<file path="src/rtl/arith_pkg.sv">
// Shared types and constants for the arithmetic-operations library.
package arith_pkg;

  typedef enum logic [1:0] {
    IDLE  = 2'd0,
    SHIFT = 2'd1,
    DONE  = 2'd2
  } serial_state_t;

  // Carry seed that turns a + ~b into a - b.
  localparam logic CARRY_SEED_SUB = 1'b1;

endpackage

</file>
<file path="src/rtl/one_bit_adder.sv">
// One-bit full-adder cell shared by the ripple and serial arithmetic blocks.
module one_bit_adder (
  input  logic a,
  input  logic b,
  input  logic cin,
  output logic sum_c,
  output logic cout_c
);

  assign sum_c  = a ^ b ^ cin;
  assign cout_c = (a & b) | (a & cin) | (b & cin);

endmodule

</file>
<file path="src/rtl/serial_subtractor.sv">
// Bit-serial subtractor, diff = a - b, one bit per clock LSB first.
// Optional signed-overflow output enabled by SERIAL_SUB_OVERFLOW_EN.
module serial_subtractor
  import arith_pkg::*;
#(
  parameter int unsigned WIDTH = 8
) (
  input  logic             clk,
  input  logic             rst_n,
  input  logic             start,
  input  logic [WIDTH-1:0] a,
  input  logic [WIDTH-1:0] b,
  output logic             busy,
  output logic             done,
  output logic [WIDTH-1:0] diff,
  output logic             borrow_out
`ifdef SERIAL_SUB_OVERFLOW_EN
  , output logic           overflow
`endif
);

  localparam int unsigned CNT_W = (WIDTH > 1) ? $clog2(WIDTH) : 1;
  localparam logic [CNT_W-1:0] LAST_BIT = CNT_W'(WIDTH - 1);

  serial_state_t    state, state_nxt;
  logic             accept_c;
  logic             last_c;

  logic [WIDTH-1:0] a_q;
  logic [WIDTH-1:0] nb_q;
  logic [WIDTH-1:0] res_q;
  logic             carry_q;
  logic [CNT_W-1:0] cnt_q;

  logic             sum_c;
  logic             cout_c;

  one_bit_adder u_cell (
    .a      (a_q[0]),
    .b      (nb_q[0]),
    .cin    (carry_q),
    .sum_c  (sum_c),
    .cout_c (cout_c)
  );

  // State register
  always_ff @(posedge clk or negedge rst_n) begin
    if (!rst_n) state <= IDLE;
    else        state <= state_nxt;
  end

  // Next-state: start is honoured only in IDLE or DONE
  always_comb begin
    state_nxt = state;
    accept_c  = 1'b0;
    last_c    = 1'b0;
    unique case (state)
      IDLE, DONE: begin
        if (start) begin
          accept_c  = 1'b1;
          state_nxt = SHIFT;
        end else begin
          state_nxt = IDLE;
        end
      end
      SHIFT: begin
        if (cnt_q == LAST_BIT) begin
          last_c    = 1'b1;
          state_nxt = DONE;
        end
      end
      default: state_nxt = IDLE;
    endcase
  end

  // Operand shifters, carry, counter and result capture
  always_ff @(posedge clk or negedge rst_n) begin
    if (!rst_n) begin
      a_q        <= '0;
      nb_q       <= '0;
      res_q      <= '0;
      carry_q    <= 1'b0;
      cnt_q      <= '0;
      diff       <= '0;
      borrow_out <= 1'b0;
`ifdef SERIAL_SUB_OVERFLOW_EN
      overflow   <= 1'b0;
`endif
    end else if (accept_c) begin
      a_q     <= a;
      nb_q    <= ~b;
      carry_q <= CARRY_SEED_SUB;
      cnt_q   <= '0;
    end else if (state == SHIFT) begin
      a_q     <= a_q >> 1;
      nb_q    <= nb_q >> 1;
      res_q   <= {sum_c, res_q[WIDTH-1:1]};
      carry_q <= cout_c;
      cnt_q   <= cnt_q + CNT_W'(1);
      if (last_c) begin
        diff       <= {sum_c, res_q[WIDTH-1:1]};
        borrow_out <= ~cout_c;
`ifdef SERIAL_SUB_OVERFLOW_EN
        // MSB step: carry-in differs from carry-out on signed overflow
        overflow   <= carry_q ^ cout_c;
`endif
      end
    end
  end

  // Handshake flags registered from the next state
  always_ff @(posedge clk or negedge rst_n) begin
    if (!rst_n) begin
      busy <= 1'b0;
      done <= 1'b0;
    end else begin
      busy <= (state_nxt == SHIFT);
      done <= (state_nxt == DONE);
    end
  end

endmodule

</file>
<file path="config.mk">
export PLATFORM = asap7
export DESIGN_NAME = serial_subtractor
export DESIGN_NICKNAME = d
export VERILOG_FILES = /design/src/rtl/arith_pkg.sv /design/src/rtl/one_bit_adder.sv /design/src/rtl/serial_subtractor.sv
export SDC_FILE = /design/constraint.sdc
export NUM_CORES = 1
export LEC_CHECK = 0
export BUFFER_PORTS_ARGS = -buffer_cell BUFx4_ASAP7_75t_R
export CORE_MARGIN = 1.5
export CORE_UTILIZATION = 35
export CORNER = BC
export CTS_CLUSTER_SIZE = 14
export DETAILED_ROUTE_END_ITERATION = 12
export GPL_TIMING_DRIVEN = 0
export PLACE_DENSITY = 0.65
export REMOVE_ABC_BUFFERS = 1
export SYNTH_ARGS = -nofsm -noshare
export SYNTH_HDL_FRONTEND = slang
export SYNTH_SLANG_ARGS = --single-unit
</file>
<file path="constraint.sdc">
# times in ps, capacitances in fF
create_clock -name clk -period 170 [get_ports clk]
set_input_delay 34 -clock clk [delete_from_list [all_inputs] [get_ports clk]]
set_output_delay 34 -clock clk [all_outputs]
set_load 1 [all_outputs]
</file>
# [Word level (Yosys, flattened, before mapping)]
# Cells that the tools add are included.
[totals] wordCells=46 out_inout_bits=11 reg_bits=41
[op_classes] muxes=15 add_sub_neg=1 n_bitwise=10 n_eq_ne=5 n_reduce_logical=5
[ops] operator="$mux W8" count=4
[ops] operator="$not A8 Y8" count=1
[ops] operator="$mux W1" count=7
[ops] operator="$mux W3" count=2
[ops] operator="$eq A2 B1 Y1 const B" count=2
[ops] operator="$eq A2 B2 Y1 const B" count=2
[ops] operator="$pmux W2 S2" count=1
[ops] operator="$add A3 B1 Y3 const B" count=1
[ops] operator="$and A1 B1 Y1" count=3
[ops] operator="$eq A3 B3 Y1 const B" count=1
[ops] operator="$reduce_and A3 Y1" count=1
[ops] operator="$logic_not A2 Y1" count=1
[ops] operator="$mux W2" count=1
[ops] operator="$not A1 Y1" count=2
[ops] operator="$or A1 B1 Y1" count=2
[ops] operator="$reduce_and A2 Y1" count=1
[ops] operator="$reduce_bool A2 Y1" count=1
[ops] operator="$reduce_or A2 Y1" count=1
[ops] operator="$xor A1 B1 Y1" count=2

# [Depth between registers and ports, before layout]
# Gate-level depths: netlist (run 1).
[depth] word_depth=5 depth_mapped=5

# [Cells and area by module]
# Synthesis (run 1) repeated with hierarchy kept, for this count alone.
[hier_totals] hier_cells=194 hier_area_um2=29.685
[modules_own_cells] module="serial_subtractor" seq_area_each_um2=14.405 n_inst=1 cells_per_inst=191 area_per_inst_um2=29.335
[modules_own_cells] module="one_bit_adder" seq_area_each_um2=0.000 n_inst=1 cells_per_inst=3 area_per_inst_um2=0.350

# [Least setup slack after synthesis (run 1)]
# No wires, ideal clock.
[synth_path] path_kind="flip-flop to flip-flop" startpoint="register, netlist name done" endpoint="register borrow_out" period_less_slack_ps=146.7 t_arrival_ps=131.7 required_ps=155.0 stages_incl_launch_ff=5 path_slack_ps=23.3 path_cell_list="DFFASRHQNx1 -> INVx2 -> OR5x1 -> BUFx6f -> AOI21x1"
[synth_lines] item="to (signal assigned)" line="serial_subtractor.sv:102" rtl="borrow_out <= ~cout_c;"
[synth_lines] item="to (decl)" line="serial_subtractor.sv:16" rtl="output logic borrow_out"

# [Final worst setup path (run 1)]
[layout_path] startpoint="register state[0]" endpoint="register diff[1]"
[layout_via] elab_chain_len=5 elab_cells_between_ends=8
[layout_rtl] item="from (decl)" line="serial_subtractor.sv:25" rtl="serial_state_t state, state_nxt;"
[layout_rtl] item="from (signal assigned)" line="serial_subtractor.sv:49" rtl="else state <= state_nxt;"
[layout_rtl] item="$eq A2 B2 Y1 or $logic_not A2 Y1 (tied branches)" line="serial_subtractor.sv:57" rtl="unique case (state)"
[layout_rtl] item="$reduce_or A2 Y1" line="serial_subtractor.sv:57"
[layout_rtl] item="$mux W1" line="serial_subtractor.sv:57"
[layout_rtl] item="$not A1 Y1 (no source line)"
[layout_rtl] item="$reduce_and A3 Y1 (no source line) *"
[layout_rtl] item="to (signal assigned)" line="serial_subtractor.sv:101" rtl="diff <= {sum_c, res_q[WIDTH-1:1]};"
[layout_rtl] item="to (decl)" line="serial_subtractor.sv:15" rtl="output logic [WIDTH-1:0] diff,"
# Mark *: on every way between the ends. The rest lies on a longest branch, timed or not.
# A chain may end at the register's enable or synchronous reset.

==> results list, run 1 <==
- Entering global routing, the biggest net connects 39 pins.
- Relative slew slack: just under 70%
- The internal power of the cells totals 1230 µW.
- Area fraction of the dominant cell type after synthesis: 49.0%
- Relative to the synthesized area, the layout overhead comes to 27.8%.
- Initial standard-cell utilization of the core: 36.2%
- Maximum fanout count along the critical path: 7
- Area of the die: 148 µm²
* First-pass iteration count of the detailed router: 4
- Dividing the detail-routed via count by the number of cells gives 6.01.
- Clock latency on the worst-skew pair, taken at its later pin, is around 39 ps.
- Buffers placed on the I/O ports in this run total 29.
- After global routing the overflow that remains totals 0.
- Pin placement for this block handled 30 I/O pins.
- The worst hold path belongs to the class input pin to async pin.
- The worst path in the final design needs a cycle of between 150 and 200 ps, including I/O delays and setup.
- Total via count after detailed routing: 2002
- In the final layout, the share of cells above drive strength 1 is between 20% and 30%.
- Instance count after placement with tap cells included: 306
- P per Cell Area: 52000 mW/mm²
- TritonCTS built the clock tree.
- The worst setup path is of the register to register kind.
- Data required time of the worst path: 197 ps
- Fraction of power spent switching nets: 37.0%
- After synthesis, the most frequently instantiated cells are 38 x DFFASRHQNx1, 31 x INVx1, 16 x AND3x1.
- The finished layout holds around 330 standard cells, fillers aside.
- Largest clock skew in the final design: about 3.7 ps
- Wire length of the first global-routing pass: 910 µm
- The number of global-route vias before repair came to 1837.
- DP Worst Slack: -164 ps
* Net Switching: 724 µW
- Cell type with the highest aggregate area in the netlist: DFFASRHQNx1
- In the routed design, unresolved DRC markers number 0.
- Number of violations of the max-capacitance limit: 0
* Number of DRC markers after the initial detailed-route iteration: 28
- The die is 12.2 µm tall.
* Sinks on Clock Net: 38
- In this run, flip-flops and latches consume a little over a third of the power.
* H-tree depth: 2
* Num CTS Buffers: 5
* Most frequent cell after synthesis: DFFASRHQNx1
- Part of the cycle the worst path needs: a little under 100%
- After synthesis the netlist holds a flip-flop and latch count of 38.
- GP Congestion: 0.497
- Crit path setup slack, layout: 3.13 ps
* Library cells used by synthesis: 28
- Element type at the critical path end: register
* Cell at the root of the clock tree: BUFx2
* Clock Tree Buf Depth: 2
- The analysis attributes to cell leakage a power of 0.0178 µW.
- Clock-pin slew was measured on the worst setup and hold paths at 26 ps.
* Post-CTS Hold Buffers: 0
* Placement Rows: 33
- Yosys warning total: 1
* Path depth of the worst reg2reg path: 5
- Status: completed
* Final setup violation count: 0
- Number of hold-slack violations in the final timing report: 0
* Maximum ir drop on the vdd rail: 9.38 mV
* Clock network power share: 11.7%
- Post-DP HPWL: 342 µm
* Post-detailed-route wirelength per cell: 1.71 µm
- Wires add up to 569 µm.
* Ys flop type: DFFASRHQNx1
- Overall track demand over capacity in global routing: 4.75%
- Portion of total power attributed to combinational logic: ~52%
- At the end of the flow the core is filled with cells to 46.2%.
- Remaining antenna violation count after routing: 0
- Averaged over all synthesized cells, the footprint is 0.156 µm².
* Post-synthesis sequential area ratio: 49.0%
* Antenna cell count: 0
- For the pin with the worst max-slew slack, the measured transition is 99.2 ps.
- The total area inside the core boundary comes to 81.3 µm².
- Arrival time reported for the critical path endpoint: 194 ps
* Syn Std Cell Area: 29.4 µm²
* Share of flip-flops with an asynchronous set or reset: 100%
- The worst setup path is launched from a register.
- By area the synthesized netlist is led by DFFASRHQNx1 49%, AO31x2 10%, AOI21x1 5.6%.
- The total count of max-transition violations in the final report came to 0.
- Setup repair after global routing left no endpoint under its margin.
- Maximum frequency from static timing analysis: 5990 MHz
* # nets final: approximately 290
- Floorplan die width: around 12 µm
* Count of mapped cells out of synthesis: 189
## stage by stage
step | TNS [ps] | hold slack, ps | cell area, µm² | total power (µW)
finish | 0 | 1.50 | 37.6 | 1950
global route | 0 | 1.93 | 37.6 | 2020
CTS | 0 | 4.83 | 37.1 | 1920
detailed placement | -4722 | 39.3 | 34.7 | 1630
global placement | -4671 | 38.6 | 34.7 | 1620
floorplan | -3108 | 17.1 | 29.8 | 1450
## area by class of cell
| type | count | area [µm²] |
|---|---|---|
| clock buffers | 7 | 0.773 |
| clock inverters | 1 | 0.0875 |
| fillers | 410 | 43.7 |
| inverters | 32 | 1.50 |
| multi-input cells | 104 | 12.4 |
| flip-flops and latches | 38 | 14.4 |
| well taps | 66 | 1.92 |
| tie cells | 38 | 1.66 |
| repair buffers | 46 | 4.78 |
| repair inverters | 1 | 0.0583 |
## sequential cells by signal, indices dropped and copies added (netlist names), 3 cells and up
name / cells
a_q: 8
cnt_q: 3
diff: 8
nb_q: 8
res_q: 7
## what timing repair did
action	CTS	global route
setup buffers	12	5
endpoints found under the setup margin	40	11
pin swaps	2	1
cloned	2	0
resized for setup	8	3
## metal layers
layer,GRT usage (%),routed length [µm],vias up
M7,0,0,-
M6,0,0,0
M5,1.51,21,0
M4,1.81,57,20
M3,9.16,269,115
M2,10.8,221,1107
M1,-,-,760
## cell usage in the layout (no fill, tap or decap), types with 8 or more instances in the layout
| master | n |
|---|---|
| NOR2x1 | 8 |
| AO31x2 | 13 |
| AOI21x1 | 14 |
| BUFx3 | 11 |
| DFFASRHQNx1 | 38 |
| BUFx4 | 28 |
| TIEHIx1 | 38 |
| AND3x1 | 16 |
| AND4x1 | 9 |
| AO21x1 | 13 |
| INVx1 | 30 |
| OR3x1 | 13 |
## power by group through the flow
stage	clock [µW]	sequential (µW)	combinational [µW]
final	228	706	1020
after global routing	237	716	1070
after CTS	229	706	987
after detailed placement	0	770	864
after global placement	0	766	854
after floorplan	0	747	701
## worst max-delay path, cell delays in order (launching register included)
cell         delay (ps)
DFFASRHQNx1          47
BUFx3                21
BUFx6f               16
OR5x2                41
BUFx6f               18
AOI21x1               9
## final timing paths
check | end | start | slack [ps]
worst max register to register | diff[1] | state[0] | 3
worst min register to register | diff[6] | diff[6] | 40
worst min-delay path | diff[3] | rst_n | 2
max in group asynchronous | diff[0] | rst_n | 142
min in group clk | nb_q[1] | b[1] | 12
worst max-delay path | diff[1] | state[0] | 3
## cells by family after synthesis
logic type | share of synthesized area (%)
AOI/OAI and AO/OA | 24.9
adders and majority gates | 0.694
buffers and inverters | 9.12
DFF | 49.0
other | 0.149
and+or+nand+nor | 16.2
No activity file was read; power rests on OpenSTA's default activity.
==> run 2: changes to the inputs <==
Clock period 170 ps to 160 ps, I/O delays scaled along.
==> run 2 against run 1 <==
The flow now finishes with violations (setup timing). Combinational power grew 7%. Sequential cell count stayed put. Worst setup slack lost 7.9 ps. Register-to-register slack worse by 7 ps. Via count decreased by 0.15%. Cell count stayed put. Largest cell class unchanged.
==> results list, run 2 (synthesis results as in run 1) <==
* Most frequent cells in the layout: 38 x DFFASRHQNx1, 38 x TIEHIx1, 30 x INVx1
- Hold WS: 10.0 ps (+8.55 ps)
- Final WL: 581 µm (+2.1%)
- The maximum clock skew at final layout was 3.30 ps (-0.409 ps).
- Area of the die: 148 µm² (unchanged)
* Path depth of the worst reg2reg path: 5 (unchanged)
- Vias in the first global route: 1856 (+1.0%)
- Die span in y: 12.2 µm (unchanged)
* Startpoint of the most critical register-to-register path: state[0]
- The total global-route track usage was 4.89% (+0.14 points).
- The setup-violating endpoint count in the final report came to 3 (+3).
- # nets final: 286 (unchanged)
* Part of the cycle the worst path needs: 103%
* Failing checks: setup timing
* First-pass iteration count of the detailed router: 3 (-1)
- Startpoint class of the critical path: register
- The worst IR drop on VDD came to 10.0 mV (+7.0%).
* Number of buffers added on ports: 29 (unchanged)
- Post-DP HPWL: 342 µm (unchanged)
* Number of max-slew violations in the final report: 0 (unchanged)
- The tree is rooted in a BUFx2.
- Maximum number of pins on one net before global-route repair: 39 (unchanged)
- The fraction of layout instances using a drive strength above 1 was 29.2% (+0.75 points).
- CORE AREA: 81.3 µm² (unchanged)
- In this run the worst setup path begins at state[0].
* Data required time of the worst path: 128 ps (-69 ps)
* Maximum frequency from static timing analysis: 6070 MHz
- Leakage power: 0.0180 µW (+1.5%)
- Residual DRC count: 0 (unchanged)
- The horizontal die dimension was 12.2 µm (unchanged).
- The detail-routed net length per standard cell was 1.74 µm (+2.1%).
- Initial standard-cell utilization of the core: 36.2% (unchanged)
- Wire length of the first global-routing pass: 938 µm (+3.1%)
- The area growth from synthesis to layout is 28.2%.
* Sinks on Clock Net: 38 (unchanged)
* Capture point of the critical path: busy
- TritonCTS built the clock tree.
- The number of antenna-violating nets in the routed design was 0 (unchanged).
- Placement Rows: 33 (unchanged)
- Start-to-end type of the worst setup path: register to output pin
* Arrival time reported for the critical path endpoint: 133 ps (-61 ps)
* Number of placed I/O pins: 30 (unchanged)
* Relative slew slack: 74.7% (+5.7 points)
- Largest registers: a_q: 8 flops, diff: 8 flops, nb_q: 8 flops
- Setup repair after global routing missed its margin: true
* GP Congestion: 0.497 (unchanged)
* Antenna cell count: 0 (unchanged)
- Element type at the critical path end: output pin
- Crit path setup slack, layout: -4.75 ps (-7.88 ps)
- Vias per cell: 6.00 (-0.15%)
* Total via count after detailed routing: 1999 (-0.15%)
* CTS clk-pin slew, worst paths: 27 ps (about the same)
* Global-route congestion overflow total: 0 (unchanged)
- The DRC marker count from the first detailed-route iteration was 47 (+68%).
- Total chip power: 2080 µW (+6.5%)
- The setup slack on the worst flop-to-flop path is -4 ps (-7 ps).
- Latest clock arrival within the worst-skew pair: 38 ps (about the same)
- The run finished, with violations left.
* Hold WC Path Type: input pin to register
* Number of violations of the max-capacitance limit: 0 (unchanged)
- Destination of the worst register-to-register timing path: a_q[0]
- Final TNS setup: -12.1 ps (-12.1 ps)
* P per Cell Area: 55200 mW/mm² (+6.1%)
* Filler cells: 408 (-0.49%)
* Num CTS Buffers: 5 (unchanged)
- Clock Tree Buf Depth: 2 (unchanged)
- Final min period: ~160 ps
* H-tree depth: 2 (unchanged)
- Measured slew at the worst slew-check pin: 81.0 ps (-18.2 ps)
- The maximum net fanout on the critical path was 5 (-2).
- The worst slack at placement came to -174 ps (-10.0 ps).
* Number of hold-slack violations in the final timing report: 0 (unchanged)
-- run 2: what timing repair did --
action,4_1_cts,5_1_grt
hold endpoints to repair,0,1
pin swaps,2,1
setup buffers,16,1
setup endpoints to repair,40,25
cloned,2,0
hold buffers,0,1
gates resized for setup,13,1
-- run 2: layout make-up --
type                            count  area, µm²  share of cell area [%]
Tie cell                           38       1.66                    4.40
Clock buffer                        7      0.773                    2.05
Sequential cell                    38       14.4                    38.2
Timing Repair inverter              1     0.0583                   0.155
Clock inverter                      1     0.0875                   0.232
Timing Repair Buffer               46       4.84                    12.8
Multi-Input combinational cell    104       12.5                    33.2
Inverter                           32       1.47                    3.90
Tap cell                           66       1.92                    5.10
-- run 2: through the flow --
stage          cells  cell area (µm²)  util [%]
4_1_cts          332             37.7      46.4
2_1_floorplan    211             29.8         -
3_5_place_dp     306             34.7      42.6
5_1_grt          333             37.7      46.4
6_report         333             37.7      46.4
3_3_place_gp     306             34.7      42.6
-- run 2: how the worst min path moves through the flow --
stage,from,end,cells after the start
after floorplan,rst_n,a_q[0],0
after global placement,res_q[1],res_q[1],1
after detailed placement,res_q[1],res_q[1],1
after CTS,rst_n,a_q[7],1
after global routing,b[5],nb_q[5],3
final,b[5],nb_q[5],3
-- run 2: per-layer routing --
metal	share of wire, %	vias up	global-route usage (%)	wire (µm)
M4	9.1	20	1.78	53
M5	3.8	0	1.56	22
M2	39	1114	11.3	225
M6	0	0	0	0
M7	0	-	0	0
M1	-	760	-	-
M3	48	105	9.38	280
-- run 2: critical path: stages, from the launching register on --
cell,delay (ps)
DFFASRHQNx1,53
BUFx3,20
INVx4,7
BUFx6f,12
-- run 2: where the power goes --
group	internal (µW)	switching [µW]
registers	622	130
logic	569	519
clock network	117	125
==> run 3: changes to the inputs <==
--- a/config.mk
+++ b/config.mk
@@ -11,2 +11,3 @@
 export CORNER = BC
+export CTS_BUF_LIST = BUFx8_ASAP7_75t_R
 export CTS_CLUSTER_SIZE = 14
--- a/constraint.sdc
+++ b/constraint.sdc
@@ -4,2 +4,2 @@
 set_output_delay 32 -clock clk [all_outputs]
-set_load 1 [all_outputs]
+set_load 5 [all_outputs]
==> run 3 against run 2 <==
The flow now finishes without violations. Die area unchanged. First-iteration DRC count is 17% lower. Via count is 1.3% higher. Sequential power about the same. Sequential share of layout area is 0.71 points lower. Cell count is 1.2% higher. Non-clock buffer count is 4 higher. Combinational power grew 8%. Wire length increased by 1.2%. Largest power group unchanged. Critical endpoint is now done. Worst setup slack improved by 7.6 ps. Register-to-register slack improved by 7 ps. Fmax up 4.8%.
==> results list, run 3 (synthesis results as in run 1) <==
- Status: completed
- The later-pin clock latency in the skew report was 36 ps (-2 ps).
* M2 routed wirelength after detailed routing: 231 µm (+2.7%)
- The tree is rooted in a BUFx8.
- The overall die area came to 148 µm² (unchanged).
- The site row count is 33 (unchanged).
- Family with the most delay on the worst path: flip-flops
* Startpoint of the most critical register-to-register path: done
- Maximum number of pins on one net before global-route repair: 39 (unchanged)
- The critical path goes through INVx3 -> BUFx4.
- The timing-limited maximum frequency came to 6360 MHz (+4.8%).
- The ratio of routed vias to standard cells is 6.01 (about the same).
- DP Worst Slack: -174 ps (unchanged)
- In this run the critical register-to-register path is captured at diff[1].
- Setup repair after global routing could not meet its margin everywhere.
* Antenna cell count: 0 (unchanged)
* Relative slew slack: 73.7% (-1.0 points)
- Final min period: 157 ps (-7.57 ps)
- Post-detailed-route wirelength per cell: 1.74 µm (about the same)
- The wire length on M4 came to 55 µm (+3.8%).
* CTS clk-pin slew, worst paths: 12 ps (-15 ps)
* Arrival time reported for the critical path endpoint: 125 ps (-8 ps)
* Net Switching: 857 µW (+11%)
* Residual DRC count: 0 (unchanged)
- The number of hold violations in the final report was 0 (unchanged).
* Number of DRC markers after the initial detailed-route iteration: 39 (-17%)
- The total global-route track usage is 4.86% (-0.032 points).
* Final WL: 588 µm (+1.2%)
- Data required time of the worst path: 128 ps (about the same)
- The number of sinks driven by the clock tree came to 38 (unchanged).
- Maximum fanout count along the critical path: 3 (-2)
* Start-to-end type of the worst setup path: register to output pin
* Leakage power: 0.0188 µW (+4.3%)
- The highest cell delay on the worst timing path was 52 ps (about the same).
- Die span in y: 12.2 µm (unchanged)
- Critical-path top delay cell: DFFASRHQNx1
- Post-CTS Hold Buffers: 0 (unchanged)
* Setup slack on the worst flop-to-flop path: 3 ps (+7 ps)
- CORE AREA: 81.3 µm² (unchanged)
- Relative to the synthesized area, the layout overhead comes to 30.7%.
* Largest clock skew in the final design: 1.96 ps (-1.34 ps)
* Clock tree from TritonCTS: built
- Clock network power share: 13.7% (+2.1 points)
* Num CTS Buffers: 5 (unchanged)
* Remaining antenna violation count after routing: 0 (unchanged)
- Initial standard-cell utilization of the core: 36.2% (unchanged)
- The placed wire-length estimate after detailed placement came to 342 µm (unchanged).
* # nets final: 290 (+1.4%)
* Number of buffers added on ports: 29 (unchanged)
* Wire length of the first global-routing pass: 937 µm (-0.11%)
* Internal power: 1380 µW (+5.9%)
- H-tree depth: 2 (unchanged)
* Number of placed I/O pins: 30 (unchanged)
* M3 wire length: 283 µm (+1.1%)
* GP Congestion: 0.497 (unchanged)
- The leftover overflow at the end of global routing is 0 (unchanged).
* Share of cells above drive strength 1: 30.3% (+1.0 points)
* Hold WC Path Type: input pin to async pin
* Sequential Power Share: 33.6% (-2.5 points)
- First-pass iteration count of the detailed router: 4 (+1)
- The worst hold margin came to 5.58 ps (-4.46 ps).
- The final worst-path setup slack is 2.82 ps (+7.57 ps).
- The largest registers in the layout are a_q: 8 flops, diff: 8 flops, nb_q: 8 flops.
- The final-layout setup total negative slack is 0 ps (+12.1 ps).
- Startpoint class of the critical path: register
* Part of the cycle the worst path needs: 98.2% (-4.7 points)
- P per Cell Area: 58300 mW/mm² (+5.7%)
* Path depth of the worst reg2reg path: 5 (unchanged)
- Maximum ir drop on the vdd rail: 12.1 mV (+21%)
- Number of max-slew violations in the final report: 0 (unchanged)
- The library cells used most frequently in the layout, excluding fill and tap cells, are 38 x DFFASRHQNx1, 38 x TIEHIx1, 30 x INVx1.
- Vias in the first global route: 1872 (+0.86%)
- The transition time of the tightest slew-check pin came to 84.3 ps (+3.30 ps).
* Buf/Inv on CP: 2 (-1)
- The net switching fraction of the power came to 38.2% (+1.0 points).
- Element type at the critical path end: output pin
* Final setup violation count: 0 (-3)
- The via count was 2025 (+1.3%).
* Portion of total power attributed to combinational logic: 52.7% (+0.4 points)
* Floorplan die width: 12.2 µm (unchanged)
- The maximum clock insertion buffer count was 2 (unchanged).
- Number of violations of the max-capacitance limit: 0 (unchanged)
==> run 3: cell count changes in the layout (fill, tap and decap cells not counted), sizes merged <==
cell,change
BUF,+3
INV,+1
==> run 3: routing by layer <==
layer  part of all wire (%)  global-route usage (%)  vias to the layer above
M1                        -                       -                      768
M2                       39                    11.4                     1132
M3                       48                    9.44                      107
M4                      9.4                    1.62                       18
M5                      3.1                    1.34                        0
M6                        0                       0                        0
M7                        0                       0                        -
==> run 3: stage by stage <==
stage / cell area (µm²) / utilization, % / power [µW] / cells
after detailed placement: 34.7 / 42.6 / 1800 / 306
final: 38.4 / 47.3 / 2240 / 337
after global routing: 38.4 / 47.3 / 2310 / 337
after CTS: 38.0 / 46.7 / 2210 / 334
after global placement: 34.7 / 42.6 / 1790 / 306
after floorplan: 29.8 / - / 1610 / 211
==> run 3: cell type report <==
type                            instances  area [µm²]
Inverter                               32        1.47
Clock inverter                          2       0.146
Timing Repair Buffer                   50        5.22
Clock buffer                            6        1.05
Tap cell                               66        1.92
Multi-Input combinational cell        104        12.5
Timing Repair inverter                  1      0.0583
Fill cell                             407        42.9
Tie cell                               38        1.66
Sequential cell                        38        14.4
==> run 3: worst max path at each step <==
stage,cells after the start,slack (ps),startpoint,to
final,2,3,done,done
after global routing,5,-0.3,done,diff[5]
after CTS,5,0.08,state[0],diff[3]
after detailed placement,3,-174,state[0],res_q[7]
after global placement,3,-171,state[0],res_q[7]
after floorplan,3,-139,state[0],res_q[7]
==> run 3: power groups by stage <==
| stage | Sequential (µW) | Clock, µW | Combinational [µW] |
|---|---|---|---|
| after CTS | 753 | 308 | 1150 |
| after global placement | 814 | 0 | 976 |
| final | 753 | 308 | 1180 |
| after detailed placement | 818 | 0 | 987 |
| after global routing | 763 | 317 | 1230 |
| after floorplan | 794 | 0 | 815 |
==> run 3: what timing repair did <==
action	in CTS	in global routing
gates cloned	2	0
setup buffers	18	3
resized for setup	7	6
pin swaps	2	1
setup endpoints to repair	40	12
==> run 3: worst register-to-register path: cells and delay by family (launching register included) <==
kind / cells / stage delay [ps]
buf+inv: 3 / 44
compound gates: 1 / 11
simple gates: 1 / 39
flops: 1 / 52
